[src/rtl/multicycle_ctrl.sv]
// multicycle_ctrl: Moore controller sequencing the shared multicycle MIPS datapath.
// Define MULTICYCLE_MEM_WAIT_EN to let FETCH/MEMRD/MEMWR stall on mem_ready.
module multicycle_ctrl (
    input  logic       clk,
    input  logic       reset,
    input  logic [5:0] op,
    input  logic [5:0] funct,
    input  logic       zero,
    input  logic       mem_ready,
    output logic       pcen,
    output logic       iord,
    output logic       memwrite,
    output logic       irwrite,
    output logic       regdst,
    output logic       memtoreg,
    output logic       regwrite,
    output logic       alusrca,
    output logic [1:0] alusrcb,
    output logic [1:0] pcsrc,
    output logic [2:0] alucontrol,
    output logic       instr_done,
    output logic       illegal,
    output logic [3:0] state_o
);
    typedef enum logic [3:0] {
        FETCH = 4'd0, DECODE = 4'd1, MEMADR = 4'd2, MEMRD = 4'd3,
        MEMWB = 4'd4, MEMWR = 4'd5, EXECUTE = 4'd6, ALUWB = 4'd7,
        BRANCH = 4'd8, ADDIEX = 4'd9, ADDIWB = 4'd10, JUMP = 4'd11
    } state_t;
    localparam logic [5:0] OP_R = 6'b000000, OP_LW = 6'b100011, OP_SW = 6'b101011,
                           OP_BEQ = 6'b000100, OP_BNE = 6'b000101,
                           OP_ADDI = 6'b001000, OP_J = 6'b000010;
    state_t state, next, cur;
    logic ready, pcwrite, op_ok, funct_ok;
    logic [2:0] funct_alu;
`ifdef MULTICYCLE_MEM_WAIT_EN
    assign ready = mem_ready;
`else
    assign ready = mem_ready | 1'b1;
`endif
    assign op_ok = op inside {OP_R, OP_LW, OP_SW, OP_BEQ, OP_BNE, OP_ADDI, OP_J};
    assign funct_ok = funct inside {6'b100000, 6'b100010, 6'b100100, 6'b100101, 6'b101010};
    assign funct_alu = funct == 6'b100010 ? 3'b110 :
                       funct == 6'b100100 ? 3'b000 :
                       funct == 6'b100101 ? 3'b001 :
                       funct == 6'b101010 ? 3'b111 : 3'b010;
    always_comb begin
        next = FETCH;
        case (state)
            FETCH:   next = ready ? DECODE : FETCH;
            DECODE:  next = (op == OP_LW || op == OP_SW) ? MEMADR :
                            op == OP_R ? EXECUTE :
                            (op == OP_BEQ || op == OP_BNE) ? BRANCH :
                            op == OP_ADDI ? ADDIEX :
                            op == OP_J ? JUMP : FETCH;
            MEMADR:  next = op == OP_SW ? MEMWR : MEMRD;
            MEMRD:   next = ready ? MEMWB : MEMRD;
            MEMWR:   next = ready ? FETCH : MEMWR;
            EXECUTE: next = ALUWB;
            ADDIEX:  next = ADDIWB;
            default: next = FETCH;
        endcase
    end
    always_ff @(posedge clk) state <= reset ? FETCH : next;
    // Reset shows FETCH decode with every strobe suppressed, even before the first edge.
    assign cur = reset ? FETCH : state;
    assign state_o = cur;
    always_comb begin
        iord = 1'b0;
        memwrite = 1'b0;
        irwrite = 1'b0;
        regdst = 1'b0;
        memtoreg = 1'b0;
        regwrite = 1'b0;
        alusrca = 1'b0;
        alusrcb = 2'b00;
        pcsrc = 2'b00;
        alucontrol = 3'b010;
        instr_done = 1'b0;
        illegal = 1'b0;
        pcwrite = 1'b0;
        case (cur)
            FETCH:   begin alusrcb = 2'b01; irwrite = ready; pcwrite = ready; end
            DECODE:  begin alusrcb = 2'b11; illegal = ~op_ok; instr_done = ~op_ok; end
            MEMADR:  begin alusrca = 1'b1; alusrcb = 2'b10; end
            MEMRD:   iord = 1'b1;
            MEMWB:   begin memtoreg = 1'b1; regwrite = 1'b1; instr_done = 1'b1; end
            MEMWR:   begin iord = 1'b1; memwrite = 1'b1; instr_done = ready; end
            EXECUTE: begin alusrca = 1'b1; alucontrol = funct_alu; illegal = ~funct_ok; end
            ALUWB:   begin regdst = 1'b1; regwrite = 1'b1; instr_done = 1'b1; end
            BRANCH:  begin alusrca = 1'b1; alucontrol = 3'b110; pcsrc = 2'b01; instr_done = 1'b1; end
            ADDIEX:  begin alusrca = 1'b1; alusrcb = 2'b10; end
            ADDIWB:  begin regwrite = 1'b1; instr_done = 1'b1; end
            JUMP:    begin pcsrc = 2'b10; pcwrite = 1'b1; instr_done = 1'b1; end
            default: ;
        endcase
        pcen = pcwrite | (cur == BRANCH && ((op == OP_BEQ && zero) || (op == OP_BNE && !zero)));
        if (reset) {pcen, irwrite, memwrite, regwrite, instr_done, illegal} = '0;
    end
endmodule

[config.mk]
export PLATFORM = ihp-sg13g2
export DESIGN_NAME = multicycle_ctrl
export DESIGN_NICKNAME = d
export VERILOG_FILES = /design/src/rtl/multicycle_ctrl.sv
export SDC_FILE = /design/constraint.sdc
export NUM_CORES = 1
export LEC_CHECK = 0
export BUFFER_PORTS_ARGS = -buffer_cell sg13g2_buf_2
export CAP_MARGIN = 20
export CORE_AREA = 24 24 87 90
export DETAILED_ROUTE_END_ITERATION = 16
export DIE_AREA = 0 0 111 114
export GPL_TIMING_DRIVEN = 0
export PLACE_DENSITY_LB_ADDON = 0.25
export REMOVE_ABC_BUFFERS = 1
export SLEW_MARGIN = 25
export SYNTH_ARGS = -nofsm -noshare
export SYNTH_HDL_FRONTEND = slang
export SYNTH_SLANG_ARGS = --single-unit
export TNS_END_PERCENT = 1
[constraint.sdc]
create_clock -name clk -period 0.9 [get_ports clk]
set_input_delay 0.045 -clock clk [delete_from_list [all_inputs] [get_ports clk]]
set_output_delay 0.045 -clock clk [all_outputs]
set_load 0.02 [all_outputs]
# == Word-level counts from Yosys, hierarchy flattened ==
# Index checks and enable logic that the tools add are counted.
# classes
n_eq_ne,27
n_mux,31
bitwise_logic,3
reduce_logical,18
# op_table
cell,n
$eq A6 B6 Y1 const B,7
$mux W4,6
$pmux W4 S6,1
$eq A4 B3 Y1 const B,5
$eq A4 B4 Y1 const B,5
$eq A4 B2 Y1 const B,4
$mux W3,5
$mux W1,14
$eq A6 B3 Y1 const B,2
$eq A4 B1 Y1 const B,2
$logic_not A4 Y1,2
$reduce_bool A7 Y1,1
$eq A6 B2 Y1 const B,1
$eq A6 B4 Y1 const B,1
$logic_not A6 Y1,1
$pmux W2 S3,1
$pmux W3 S2,1
$reduce_or A2 Y1,3
$reduce_or A6 Y1,1
$reduce_bool A5 Y1,1
$pmux W1 S2,2
$pmux W2 S2,1
$reduce_or A4 Y1,1
$logic_and A1 B1 Y1,3
5 further kinds,8
# totals
register_bits,4
inputBits,16

# == Logic depth before layout (Yosys ltp) ==
# Gate-level depths: netlist (run 1).
# depth
ltp_word,7
mapped_depth,5

# == Worst setup path before layout (run 1) ==
# Ideal clock, no wire load.
# synth_path
kind,register to output
from,register state[3]
to,output alucontrol[2]
t_arrival_ps,880
required_ps,855
slack_ps,-25
path_stages_with_launch,6
path_buffers,1
path_cell_list,dfrbpq_1 > buf_8 > inv_4 > nor2_1 > and3_1 > nand2b_2
# synth_between
elab_chain_cells,3
# synth_lines
element,line_no,text
from (decl),33,"state_t state, next, cur;"
from (signal assigned),64,always_ff @(posedge clk) state <= reset ? FETCH : next;
$mux W4 *,66,assign cur = reset ? FETCH : state;
net state_o[3],23,output logic [3:0] state_o
$eq A4 B4 Y1 / $eq A4 B3 Y1 (equally long branches),82,case (cur)
$pmux W3 S2 *,82,
to (decl),20,"output logic [2:0] alucontrol,"
# The timed path passes the listed nets; every way through them passes the cells marked *.

# == Worst setup path after layout (run 1) ==
# layout_path
from,register state[1]
to,output instr_done
# layout_between
elab_chain_cells,5
# layout_lines
element,line_no,text
$mux W4 *,66,
$eq A4 B4 Y1 / $eq A4 B3 Y1 (equally long branches),82,
$reduce_or A6 Y1 (no line),--,
$pmux W1 S2 *,82,
$mux W1 *,98,"if (reset) {pcen, irwrite, memwrite, regwrite, instr_done, illegal} = '0;"
to (decl),21,"output logic instr_done,"
# Mark *: on every way between the ends. The rest lies on a longest branch, timed or not.

==> results of run 1 <==
per-stage QoR:
step	hold slack, ns	area [um^2]
2_1_floorplan	0.101	1120
3_3_place_gp	0.275	1440
3_5_place_dp	0.301	1490
4_1_cts	0.179	1670
5_1_grt	0.194	1750
6_report	0.175	1750
path summary, 6_finish.rpt:
| check | startpoint | slack, ns | cells past startpoint | to |
|---|---|---|---|---|
| max | state[1] | -0.12 | 7 | instr_done |
| min | op[4] | 0.17 | 4 | state[2] |
| max reg2reg | state[1] | -0.08 | 7 | state[1] |
| min reg2reg | state[3] | 0.31 | 2 | state[3] |
cells by family (layout without fill, tap and decap cells):
| group | count (synthesis) | count (layout) | share of synthesized area, % |
|---|---|---|---|
| flip-flops | 4 | 4 | 16.1 |
| multiplexers | 1 | 1 | 1.49 |
| buffers and inverters | 12 | 64 | 13.1 |
| other | 1 | 4 | 0.596 |
| AO/OA/AOI/OAI | 22 | 22 | 18.9 |
| AND/OR/NAND/NOR | 57 | 57 | 46.2 |
| XOR/XNOR | 3 | 3 | 3.58 |
worst max-delay path: cells and delay by family (launching register included):
family	cells	cell delay (ns)
buffers and inverters	3	0.28
AND/OR/NAND/NOR	2	0.21
AO/OA/AOI/OAI	2	0.17
flip-flops	1	0.19
Yosys cell counts, drive strengths merged:
library cell	count	share of area, %
nand2b	8	6.4
and4	1	1.2
nand3	4	3.0
a22oi	1	0.89
nor4	7	7.2
or2	1	0.75
a221oi	2	2.4
a21o	5	5.2
buf	5	9.5
o21ai	8	6.0
xor2	2	2.4
inv	7	3.6
tiehi	1	0.60
nand4	5	4.5
nor2	10	6.9
mux2	1	1.5
and2	2	1.5
dfrbpq	4	16
a21oi	6	4.5
nand3b	1	1.0
nor2b	3	2.5
and3	2	2.1
xnor2	1	1.2
nor3	6	5.1
nand2	7	4.2
layer usage:
layer	vias to the layer above	track usage, %	part of all wire [%]
Metal1	469	-	-
Metal2	408	9.80	51
Metal3	18	6.85	47
Metal5	-	0	0
Metal4	0	0.0771	1.8
cell type report:
cell class	count	area [um^2]
Tie cell	4	29.0
Multi-Input combinational cell	83	887
Fill cell	252	2050
Inverter	7	47.2
Clock buffer	3	27.2
Timing Repair Buffer	54	559
Sequential cell	4	203
power by group through the flow:
stage                     sequential [mW]  combinational [mW]  clock [mW]
after floorplan                     0.254              0.0720           0
after global placement              0.257               0.133           0
after detailed placement            0.251               0.146           0
after CTS                           0.252               0.159       0.109
after global routing                0.253               0.186       0.122
final                               0.253               0.170       0.106
what timing repair did:
action	CTS	global route
setup buffers	8	4
gates resized for setup	21	6
endpoints found under the hold margin	0	0
pin swaps	5	7
endpoints found under the setup margin	19	17
==> out/qor_table.md, run 1 <==
| Metric | Value |
| --- | --- |
| Number of antenna violations at the first check in global routing | 0 |
| Clock network fraction of design power | 20.0% |
| CTS HTree Levels | 1 |
| Measured slew at the worst slew-check pin | 0.233 ns |
| Setup-violating endpoint count in the final report | 12 |
| PnR worst setup slack | -0.121 ns |
| Share of post-route cells with drive strength above 1 | 41.3% |
| Mean number of vias per cell | 5.77 |
| Min cycle time layout | 1.02 ns |
| Initial DRT Pass Iterations | 4 |
| Slew Limit Fails | 0 |
| Die Ht | 114 um |
| Commonest non-fill, non-tap cell in the layout | sg13g2_buf_2 |
| Internal power | 0.391 mW |
| Number of max-capacitance violations reported | 0 |
| DRT Metal2 WL | 1930 um |
| Die area | 0.0127 mm^2 |
| Cell repeated most along the worst path | sg13g2_o21ai_1 |
| Number of buffers added by the clock tree synthesis step | 3 |
| Slew HR | 90.7% |
| Combinational cell fraction of total power | 32.2% |
| Core utilization of the finished layout | 46.1% |
| Cells after Synth | 100 |
| Netlist area before placement | 0.00122 mm^2 |
| Congestion Overflow GR | 0 |
| Switching power of the nets | 0.137 mW |
| Crit path cell chain | buf_8 > nor2b_2 > buf_1 > o21ai_1 > nand3b_1 > o21ai_1 > buf_2 |
| Number of DRC markers after the initial detailed-route iteration | 122 |
| GR Util All Layers | 4.08% |
| Floorplan row count | 16 |
| Min-Delay Path Class | in -> reg |
| RSZ-0062 raised after global routing | true |
| Power density relative to cell area | 302 mW/mm^2 |
| Sw Ratio | 26.0% |
| Non-filler instance count after layout | 155 |
| Number of tap cells inserted | 0 |
| Metal3 layer wire length in the routed design | 1780 um |
| Average cell area after synthesis | 12.2 um^2 |
| Post-detailed-route wirelength per cell | 24.4 um |
| Max IR drop VDD | 1.03 mV |
| Arr. time, crit path | 0.98 ns |
| Top achievable clock speed | 980 MHz |
| Critical path class | reg -> out |
| Number of max-fanout violations in the final report | 0 |
| Via total after detailed routing | 895 |
| Remaining design rule violation count | 0 |
| Total Wirelength | 3780 um |
| Hold violation total from the final report | 0 |
| Max reg flops | 4 |
| Quantity of I/O buffers inserted on ports | 35 |
| RD Place Congestion | 0.564 |
| Most flop-heavy register | state |
| Final worst clock skew | 0.000859 ns |
| Final HPWL from detailed placement | 2960 um |
| Post-CTS Hold Buffers | 0 |
| Crit. End Element | output pin |
| Placed cell count | 140 |
| Sequential area share after synthesis | 16.1% |
| Insertion delay of the later-clocked pin in the worst-skew pair | 0.13 ns |
| Post-place setup slack | -0.153 ns |
| Registers with the highest flip-flop counts | state: 4 flops |
| Vias in the first global route | 903 |
| Horizontal die dimension | 111 um |
| Most frequent cells in the layout | sg13g2_buf_2 (37), sg13g2_buf_1 (13), sg13g2_o21ai_1 (8) |
| Period Utilization, post-route | 113% |
| Layout Nets | 173 |
| Initial standard-cell utilization of the core | 32.0% |
| Layout Area Growth over Synthesis | 44.0% |
| Buffers from clock root to sink, at most | 2 |
| Root buf cell | sg13g2_buf_2 |
| Crit path max fanout | 4 |
| Area inside the core boundary | 0.00380 mm^2 |
| Cell at the slowest stage of the critical path | sg13g2_dfrbpq_2 |
| Critical path's largest stage delay | 0.19 ns |
| Total number of clock tree sinks | 4 |
| Ys Warns | 1 |
| Run status | complete, but fails checks |
| CTS clock-pin slew for the worst setup and hold paths | 0.03 ns |
| Final Power | 0.528 mW |
| TritonCTS clock tree | built |
| First-pass GRT wire length | 5780 um |
| Final-layout setup total negative slack | -0.800 ns |
| Static power due to leakage | 136 nW |
| Metal4 wirelength from detailed routing | 69 um |
| Required time of the critical path | 0.85 ns |
| Relative contribution of sequential cells to total power | 47.8% |
| Post-route antenna net violation count | 0 |
| Failing checks | setup timing |
| Pin count of the biggest net entering global routing | 9 |
| Boundary pin count | 37 |
| Synthesized flop and latch total | 4 |
| Critical Path Start Type | flop |
| Diode insertion count for antenna repair | 0 |
| Number of distinct library cells after synthesis | 35 |
Power figures use the tool's default switching activity.
==> inputs of run 2 (changes only) <==
--- a/config.mk
+++ b/config.mk
@@ -8,6 +8,7 @@
 export BUFFER_PORTS_ARGS = -buffer_cell sg13g2_buf_2
 export CAP_MARGIN = 20
 export CORE_AREA = 24 24 87 90
+export CTS_BUF_LIST = sg13g2_buf_16
 export DETAILED_ROUTE_END_ITERATION = 16
 export DIE_AREA = 0 0 111 114
 export GPL_TIMING_DRIVEN = 0
==> out/qor_table.md, run 2 (synthesized netlist as in run 1, its figures left out) <==
| Metric | Value | vs previous |
| --- | --- | --- |
| Min-Delay Path Class | in -> reg |  |
| Most frequent cells in the layout | sg13g2_buf_2 (34), sg13g2_buf_1 (13), sg13g2_o21ai_1 (8) |  |
| Crit path max fanout | 6 | +2 |
| DRT Metal2 WL | 1860 um | -3.7% |
| Final HPWL from detailed placement | 2960 um | unchanged |
| Via total after detailed routing | 905 | +1.1% |
| Die Ht | 114 um | unchanged |
| Static power due to leakage | 135 nW | -1.2% |
| Most flop-heavy register | state |  |
| Required time of the critical path | 0.85 ns | about the same |
| Congestion Overflow GR | 0 | unchanged |
| Number of max-capacitance violations reported | 0 | unchanged |
| Setup-violating endpoint count in the final report | 10 | -2 |
| Buffers from clock root to sink, at most | 2 | unchanged |
| Area inside the core boundary | 0.00380 mm^2 | unchanged |
| Period Utilization, post-route | 112% | -1.5 points |
| Post-CTS Hold Buffers | 0 | unchanged |
| GR Util All Layers | 4.11% | +0.025 points |
| Power density relative to cell area | 540 mW/mm^2 | +79% |
| Initial DRT Pass Iterations | 4 | unchanged |
| Placed cell count | 140 | unchanged |
| Commonest non-fill, non-tap cell in the layout | sg13g2_buf_2 |  |
| Mean number of vias per cell | 5.88 | +1.8% |
| Cell repeated most along the worst path | sg13g2_o21ai_1 |  |
| Failing checks | setup timing |  |
| Max IR drop VDD | 2.77 mV | +170% |
| PnR worst setup slack | -0.108 ns | +0.0131 ns |
| Number of tap cells inserted | 0 | unchanged |
| Pin count of the biggest net entering global routing | 9 | unchanged |
| Non-filler instance count after layout | 154 | -0.65% |
| Critical path class | reg -> out |  |
| Diode insertion count for antenna repair | 0 | unchanged |
| Final worst clock skew | 0.000290 ns | -0.000569 ns |
| Final-layout setup total negative slack | -0.617 ns | +0.183 ns |
| Slew HR | 90.8% | +0.11 points |
| Vias in the first global route | 902 | -0.11% |
| RD Place Congestion | 0.564 | unchanged |
| Metal4 wirelength from detailed routing | 63 um | -8.7% |
| Hold violation total from the final report | 0 | unchanged |
| Remaining design rule violation count | 0 | unchanged |
| Arr. time, crit path | 0.96 ns | -0.02 ns |
| Run status | complete, but fails checks |  |
| First-pass GRT wire length | 5800 um | +0.26% |
| Boundary pin count | 37 | unchanged |
| Number of buffers added by the clock tree synthesis step | 3 | unchanged |
| Top achievable clock speed | 992 MHz | +1.3% |
| Post-placement cell area | 0.00149 mm^2 | unchanged |
| Horizontal die dimension | 111 um | unchanged |
| Number of max-fanout violations in the final report | 0 | unchanged |
| Total buffers and inverters traversed by the critical path | 3 | unchanged |
| Total number of clock tree sinks | 4 | unchanged |
| Final Power | 0.985 mW | +86% |
| Crit path cell chain | buf_8 > nor2b_2 > buf_1 > o21ai_1 > nand3b_1 > o21ai_1 > buf_2 |  |
| Slew Limit Fails | 0 | unchanged |
| Gate family responsible for the most delay along the worst path | buffers and inverters |  |
| Registers with the highest flip-flop counts | state: 4 flops |  |
| Post-route antenna net violation count | 0 | unchanged |
| CTS clock-pin slew for the worst setup and hold paths | 0.02 ns | about the same |
| Root buf cell | sg13g2_buf_16 |  |
| Post-detailed-route wirelength per cell | 24.1 um | -1.4% |
| Layout Area Growth over Synthesis | 49.8% |  |
| Insertion delay of the later-clocked pin in the worst-skew pair | 0.11 ns | -0.02 ns |
| Min cycle time layout | 1.01 ns | -0.0131 ns |
| RSZ-0062 raised after global routing | true |  |
| CTS HTree Levels | 1 | unchanged |
| Initial standard-cell utilization of the core | 32.0% | unchanged |
| Number of DRC markers after the initial detailed-route iteration | 82 | -33% |
| Layout Nets | 172 | -0.58% |
| Metal3 layer wire length in the routed design | 1780 um | unchanged |
| Max reg flops | 4 | unchanged |
| Share of post-route cells with drive strength above 1 | 39.6% | -1.7 points |
| TritonCTS clock tree | built |  |
| Quantity of I/O buffers inserted on ports | 35 | unchanged |
| Total Wirelength | 3710 um | -2.0% |
| Crit. End Element | output pin |  |
| Floorplan row count | 16 | unchanged |
| Measured slew at the worst slew-check pin | 0.231 ns | -0.00279 ns |
| Number of antenna violations at the first check in global routing | 0 | unchanged |
| Die area | 0.0127 mm^2 | unchanged |
| Critical Path Start Type | flop |  |
| Cell at the slowest stage of the critical path | sg13g2_dfrbpq_2 |  |
| Critical path's largest stage delay | 0.19 ns | about the same |
| Layout Cell Area excl Fill | 0.00182 mm^2 | +4.0% |
## run 2: repair_timing
action	in CTS	in global routing
setup buffers	8	3
pin swaps	5	4
gates resized for setup	18	6
setup endpoints to repair	19	17
## run 2: path summary, 6_finish.rpt
kind	slack [ns]	to	start	cells after the start
hold / removal	0.19	state[2]	op[4]	4
setup reg to reg	-0.08	state[1]	state[1]	7
setup / recovery	-0.11	instr_done	state[1]	7
hold reg to reg	0.31	state[3]	state[3]	2
## run 2: per-stage QoR
stage / utilization, % / hold slack (ns) / worst slack, ns
after global routing: 47.9 / 0.222 / -0.180
after detailed placement: 39.2 / 0.301 / -0.153
final: 47.9 / 0.194 / -0.108
after global placement: 37.9 / 0.275 / -0.101
after CTS: 46.6 / 0.198 / -0.0895
after floorplan: - / 0.101 / -0.0649
## run 2: routing by layer
metal	up-vias	track usage, %	part of all wire (%)
Metal5	-	0	0
Metal4	0	0.0771	1.7
Metal3	18	6.93	48
Metal2	419	9.80	50
Metal1	468	-	-
## run 2: power breakdown
| group | internal (mW) | switching [mW] | total (mW) |
|---|---|---|---|
| logic | 0.0726 | 0.0903 | 0.163 |
| clock network | 0.483 | 0.0861 | 0.569 |
| registers | 0.249 | 0.00417 | 0.254 |
## run 2: tightest hold or removal path, delay by kind of cell
kind,cells,cell delay (ns)
buffers and inverters,1,0.07
and+or+nand+nor,2,0.09
AOI/OAI and AO/OA,1,0.06
## run 2: cell type report
cell class	count	area, um^2
Clock buffer	3	136
Inverter	7	47.2
Tie cell	4	29.0
Multi-Input combinational cell	83	873
Sequential cell	4	203
Fill cell	246	1980
Timing Repair Buffer	53	535
==> inputs of run 3 (changes only) <==
--- a/config.mk
+++ b/config.mk
@@ -5,6 +5,7 @@
 export SDC_FILE = /design/constraint.sdc
 export NUM_CORES = 1
 export LEC_CHECK = 0
+export ABC_AREA = 1
 export BUFFER_PORTS_ARGS = -buffer_cell sg13g2_buf_2
 export CAP_MARGIN = 20
 export CORE_AREA = 24 24 87 90
@@ -14,6 +15,7 @@
 export GPL_TIMING_DRIVEN = 0
 export PLACE_DENSITY_LB_ADDON = 0.25
 export REMOVE_ABC_BUFFERS = 1
+export SETUP_SLACK_MARGIN = 0.05
 export SLEW_MARGIN = 25
 export SYNTH_ARGS = -nofsm -noshare
 export SYNTH_HDL_FRONTEND = slang
==> out/qor_table.md, run 3 <==
| Metric | Value | vs previous |
| --- | --- | --- |
| Horizontal die dimension | 111 um | unchanged |
| Most frequent cells in the layout | sg13g2_buf_2 (34), sg13g2_nand2_1 (26), sg13g2_inv_1 (13) |  |
| Main combinational cell family by area after synthesis | simple AND/OR/NAND/NOR gates |  |
| Final HPWL from detailed placement | 2820 um | -4.7% |
| Number of max-fanout violations in the final report | 0 | unchanged |
| Worst r2r src | state[1] |  |
| R2r worst-path depth | 6 | -1 |
| Diode insertion count for antenna repair | 0 | unchanged |
| Root buf cell | sg13g2_buf_16 |  |
| Max IR drop VDD | 13.7 mV | +390% |
| Post-place setup slack | -0.0440 ns | +0.109 ns |
| Max reg flops | 4 | unchanged |
| Remaining design rule violation count | 0 | unchanged |
| Terminus of the critical flop-to-flop path | state[1] |  |
| RD Place Congestion | 0.566 | +0.39% |
| Fraction of the mapped netlist area in simple logic gates | 56.0% | +9.8 points |
| Layout Nets | 180 | +4.7% |
| Number of DRC markers after the initial detailed-route iteration | 60 | -27% |
| Hold Path End | state[2] |  |
| Ranking of synthesized cells by area | sg13g2_nand2_1 (18%), sg13g2_dfrbpq_1 (18%), sg13g2_nand3_1 (8.2%) |  |
| Hold Slack | 0.258 ns | +0.0632 ns |
| Setup-violating endpoint count in the final report | 10 | unchanged |
| Ys Warns | 1 | unchanged |
| Number of antenna violations at the first check in global routing | 0 | unchanged |
| Cells after Synth | 110 | +10% |
| GR Util All Layers | 3.62% | -0.48 points |
| Crit. End Element | output pin |  |
| Number of distinct library cells after synthesis | 23 | -34% |
| Pin count of the biggest net entering global routing | 8 | -1 |
| Required time of the critical path | 0.85 ns | about the same |
| Compound-Gate Fraction of Synth Area | 10.5% | -8.4 points |
| Mean number of vias per cell | 5.15 | -12% |
| Largest area contributor in the synthesized netlist | sg13g2_nand2_1 |  |
| Via total after detailed routing | 834 | -7.8% |
| Post-CTS Hold Buffers | 0 | unchanged |
| Internal reg-to-reg setup slack | 0.02 ns | +0.10 ns |
| Die Ht | 114 um | unchanged |
| Post-route antenna net violation count | 0 | unchanged |
| Layout Cell Area excl Fill | 0.00173 mm^2 | -4.9% |
| RSZ-0062 raised after global routing | true |  |
| Sequential area share after synthesis | 17.7% | +1.6 points |
| Critical path class | reg -> out |  |
| Number of buffers added by the clock tree synthesis step | 3 | unchanged |
| Vias in the first global route | 849 | -5.9% |
| Area inside the core boundary | 0.00380 mm^2 | unchanged |
| Synthesized flop and latch total | 4 | unchanged |
| Slew Limit Fails | 0 | unchanged |
| First-pass GRT wire length | 5080 um | -12% |
| Run status | complete, but fails checks |  |
| Critical Path Start Type | flop |  |
| Min-Delay Path Class | in -> reg |  |
| Final worst clock skew | 0.0000897 ns | -0.000200 ns |
| Netlist area before placement | 0.00110 mm^2 | -9.2% |
| Post-detailed-route wirelength per cell | 20.2 um | -16% |
| Initial standard-cell utilization of the core | 29.1% | -3.0 points |
| Number of tap cells inserted | 0 | unchanged |
| Share of synthesized area spent on multiplexers | 0% | -1.5 points |
| TritonCTS clock tree | built |  |
| Measured slew at the worst slew-check pin | 0.217 ns | -0.0133 ns |
| Post-synthesis share of cell area spent on xor and xnor gates | 1.31% | -2.3 points |
| Commonest non-fill, non-tap cell in the layout | sg13g2_buf_2 |  |
| Hold violation total from the final report | 0 | unchanged |
| Most flop-heavy register | state |  |
| Initial DRT Pass Iterations | 4 | unchanged |
| Quantity of I/O buffers inserted on ports | 35 | unchanged |
| Static power due to leakage | 141 nW | +4.5% |
| Total Wirelength | 3270 um | -12% |
| Number of max-capacitance violations reported | 0 | unchanged |
| Period Utilization, post-route | 107% | -4.6 points |
| CTS clock-pin slew for the worst setup and hold paths | 0.02 ns | about the same |
| Slew HR | 91.3% | +0.53 points |
| Depth of the worst hold-timing path | 5 | +1 |
| Buffers from clock root to sink, at most | 2 | unchanged |
| Power density relative to cell area | 554 mW/mm^2 | +2.5% |
| Post-synth top cells | sg13g2_nand2_1 (28), sg13g2_inv_1 (16), sg13g2_nor2_1 (11) |  |
| Boundary pin count | 37 | unchanged |
| Post-placement cell area | 0.00144 mm^2 | -3.2% |
| Most numerous cell in the Yosys netlist | sg13g2_nand2_1 |  |
| Floorplan row count | 16 | unchanged |
| Layout Area Growth over Synthesis | 57.0% |  |
| Share of post-route cells with drive strength above 1 | 40.7% | +1.1 points |
| PnR worst setup slack | -0.0664 ns | +0.0413 ns |
| Congestion Overflow GR | 0 | unchanged |
| Arr. time, crit path | 0.92 ns | -0.04 ns |
| CTS HTree Levels | 1 | unchanged |
| Registers with the highest flip-flop counts | state: 4 flops |  |
| Top cell type's share of synthesized area | 18.4% | +2.3 points |
| Total number of clock tree sinks | 4 | unchanged |
| Worst hold start | op[3] |  |
| Crit path max fanout | 5 | -1 |
| Average cell area after synthesis | 10.0 um^2 | -17% |
| Top achievable clock speed | 1030 MHz | +4.3% |
| Die area | 0.0127 mm^2 | unchanged |
| Failing checks | setup timing |  |
| Min cycle time layout | 0.966 ns | -0.0413 ns |
| Insertion delay of the later-clocked pin in the worst-skew pair | 0.11 ns | about the same |
| Main flop type after synthesis | sg13g2_dfrbpq_1 |  |
-- run 3: worst max-delay path by stage --
| stage | from | end | slack [ns] |
|---|---|---|---|
| 4_1_cts | state[2] | alucontrol[0] | -0.07 |
| 6_report | state[2] | alucontrol[0] | -0.07 |
| 2_1_floorplan | state[0] | instr_done | -0.09 |
| 5_1_grt | state[0] | instr_done | -0.14 |
| 3_3_place_gp | state[1] | state[3] | -0.04 |
| 3_5_place_dp | state[1] | state[1] | -0.04 |
-- run 3: kinds of logic (layout without fill, tap and decap cells) --
kind of cell           after synthesis  in the layout
other                                1              4
AO/OA/AOI/OAI                       12             12
flip-flops                           4              4
XOR/XNOR                             1              1
AND/OR/NAND/NOR                     71             71
buffers and inverters               21             70
-- run 3: per-stage QoR --
stage,setup TNS [ns],std cells,utilization (%),power (mW)
5_1_grt,-1.55,162,45.6,0.989
3_5_place_dp,-0.208,148,38.0,0.379
4_1_cts,-0.536,159,43.5,0.959
2_1_floorplan,-0.0922,113,-,0.320
6_report,-0.375,162,45.6,0.961
3_3_place_gp,-0.213,148,38.0,0.376
-- run 3: report_power, final --
group          switching, mW  total, mW  internal, mW
Clock                 0.0877      0.571         0.483
Combinational         0.0773      0.135        0.0572
Sequential           0.00597      0.256         0.250
Total                  0.171      0.961         0.790
-- run 3: per-layer routing --
metal,track usage (%),wire (um),up-vias,part of all wire (%)
Metal1,-,-,450,-
Metal2,8.99,1750,379,54
Metal3,5.91,1490,5,45
Metal4,0,29,0,0.89
Metal5,0,0,-,0
-- run 3: cell type report --
type,instances,area [um^2]
multi-input combinational,84,764
tie,4,29.0
fill,250,2070
sequential,4,203
inverter,21,158
clock buffer,3,136
timing repair buffer,46,445
-- run 3: worst max-delay path, stage by stage, from the launching register on --
cell and delay [ns]:
sg13g2_dfrbpq_2 0.21, sg13g2_inv_8 0.03, sg13g2_nor3_2 0.10, sg13g2_inv_1 0.07, sg13g2_nor2_2 0.11, sg13g2_nand3_1 0.09
sg13g2_o21ai_1 0.06, sg13g2_buf_2 0.13
-- run 3: timing repair --
item | in CTS | in global routing
setup buffers | 8 | 3
endpoints found under the hold margin | 0 | 0
pin swaps | 9 | 10
setup endpoints to repair | 19 | 20
gates resized for setup | 6 | 9
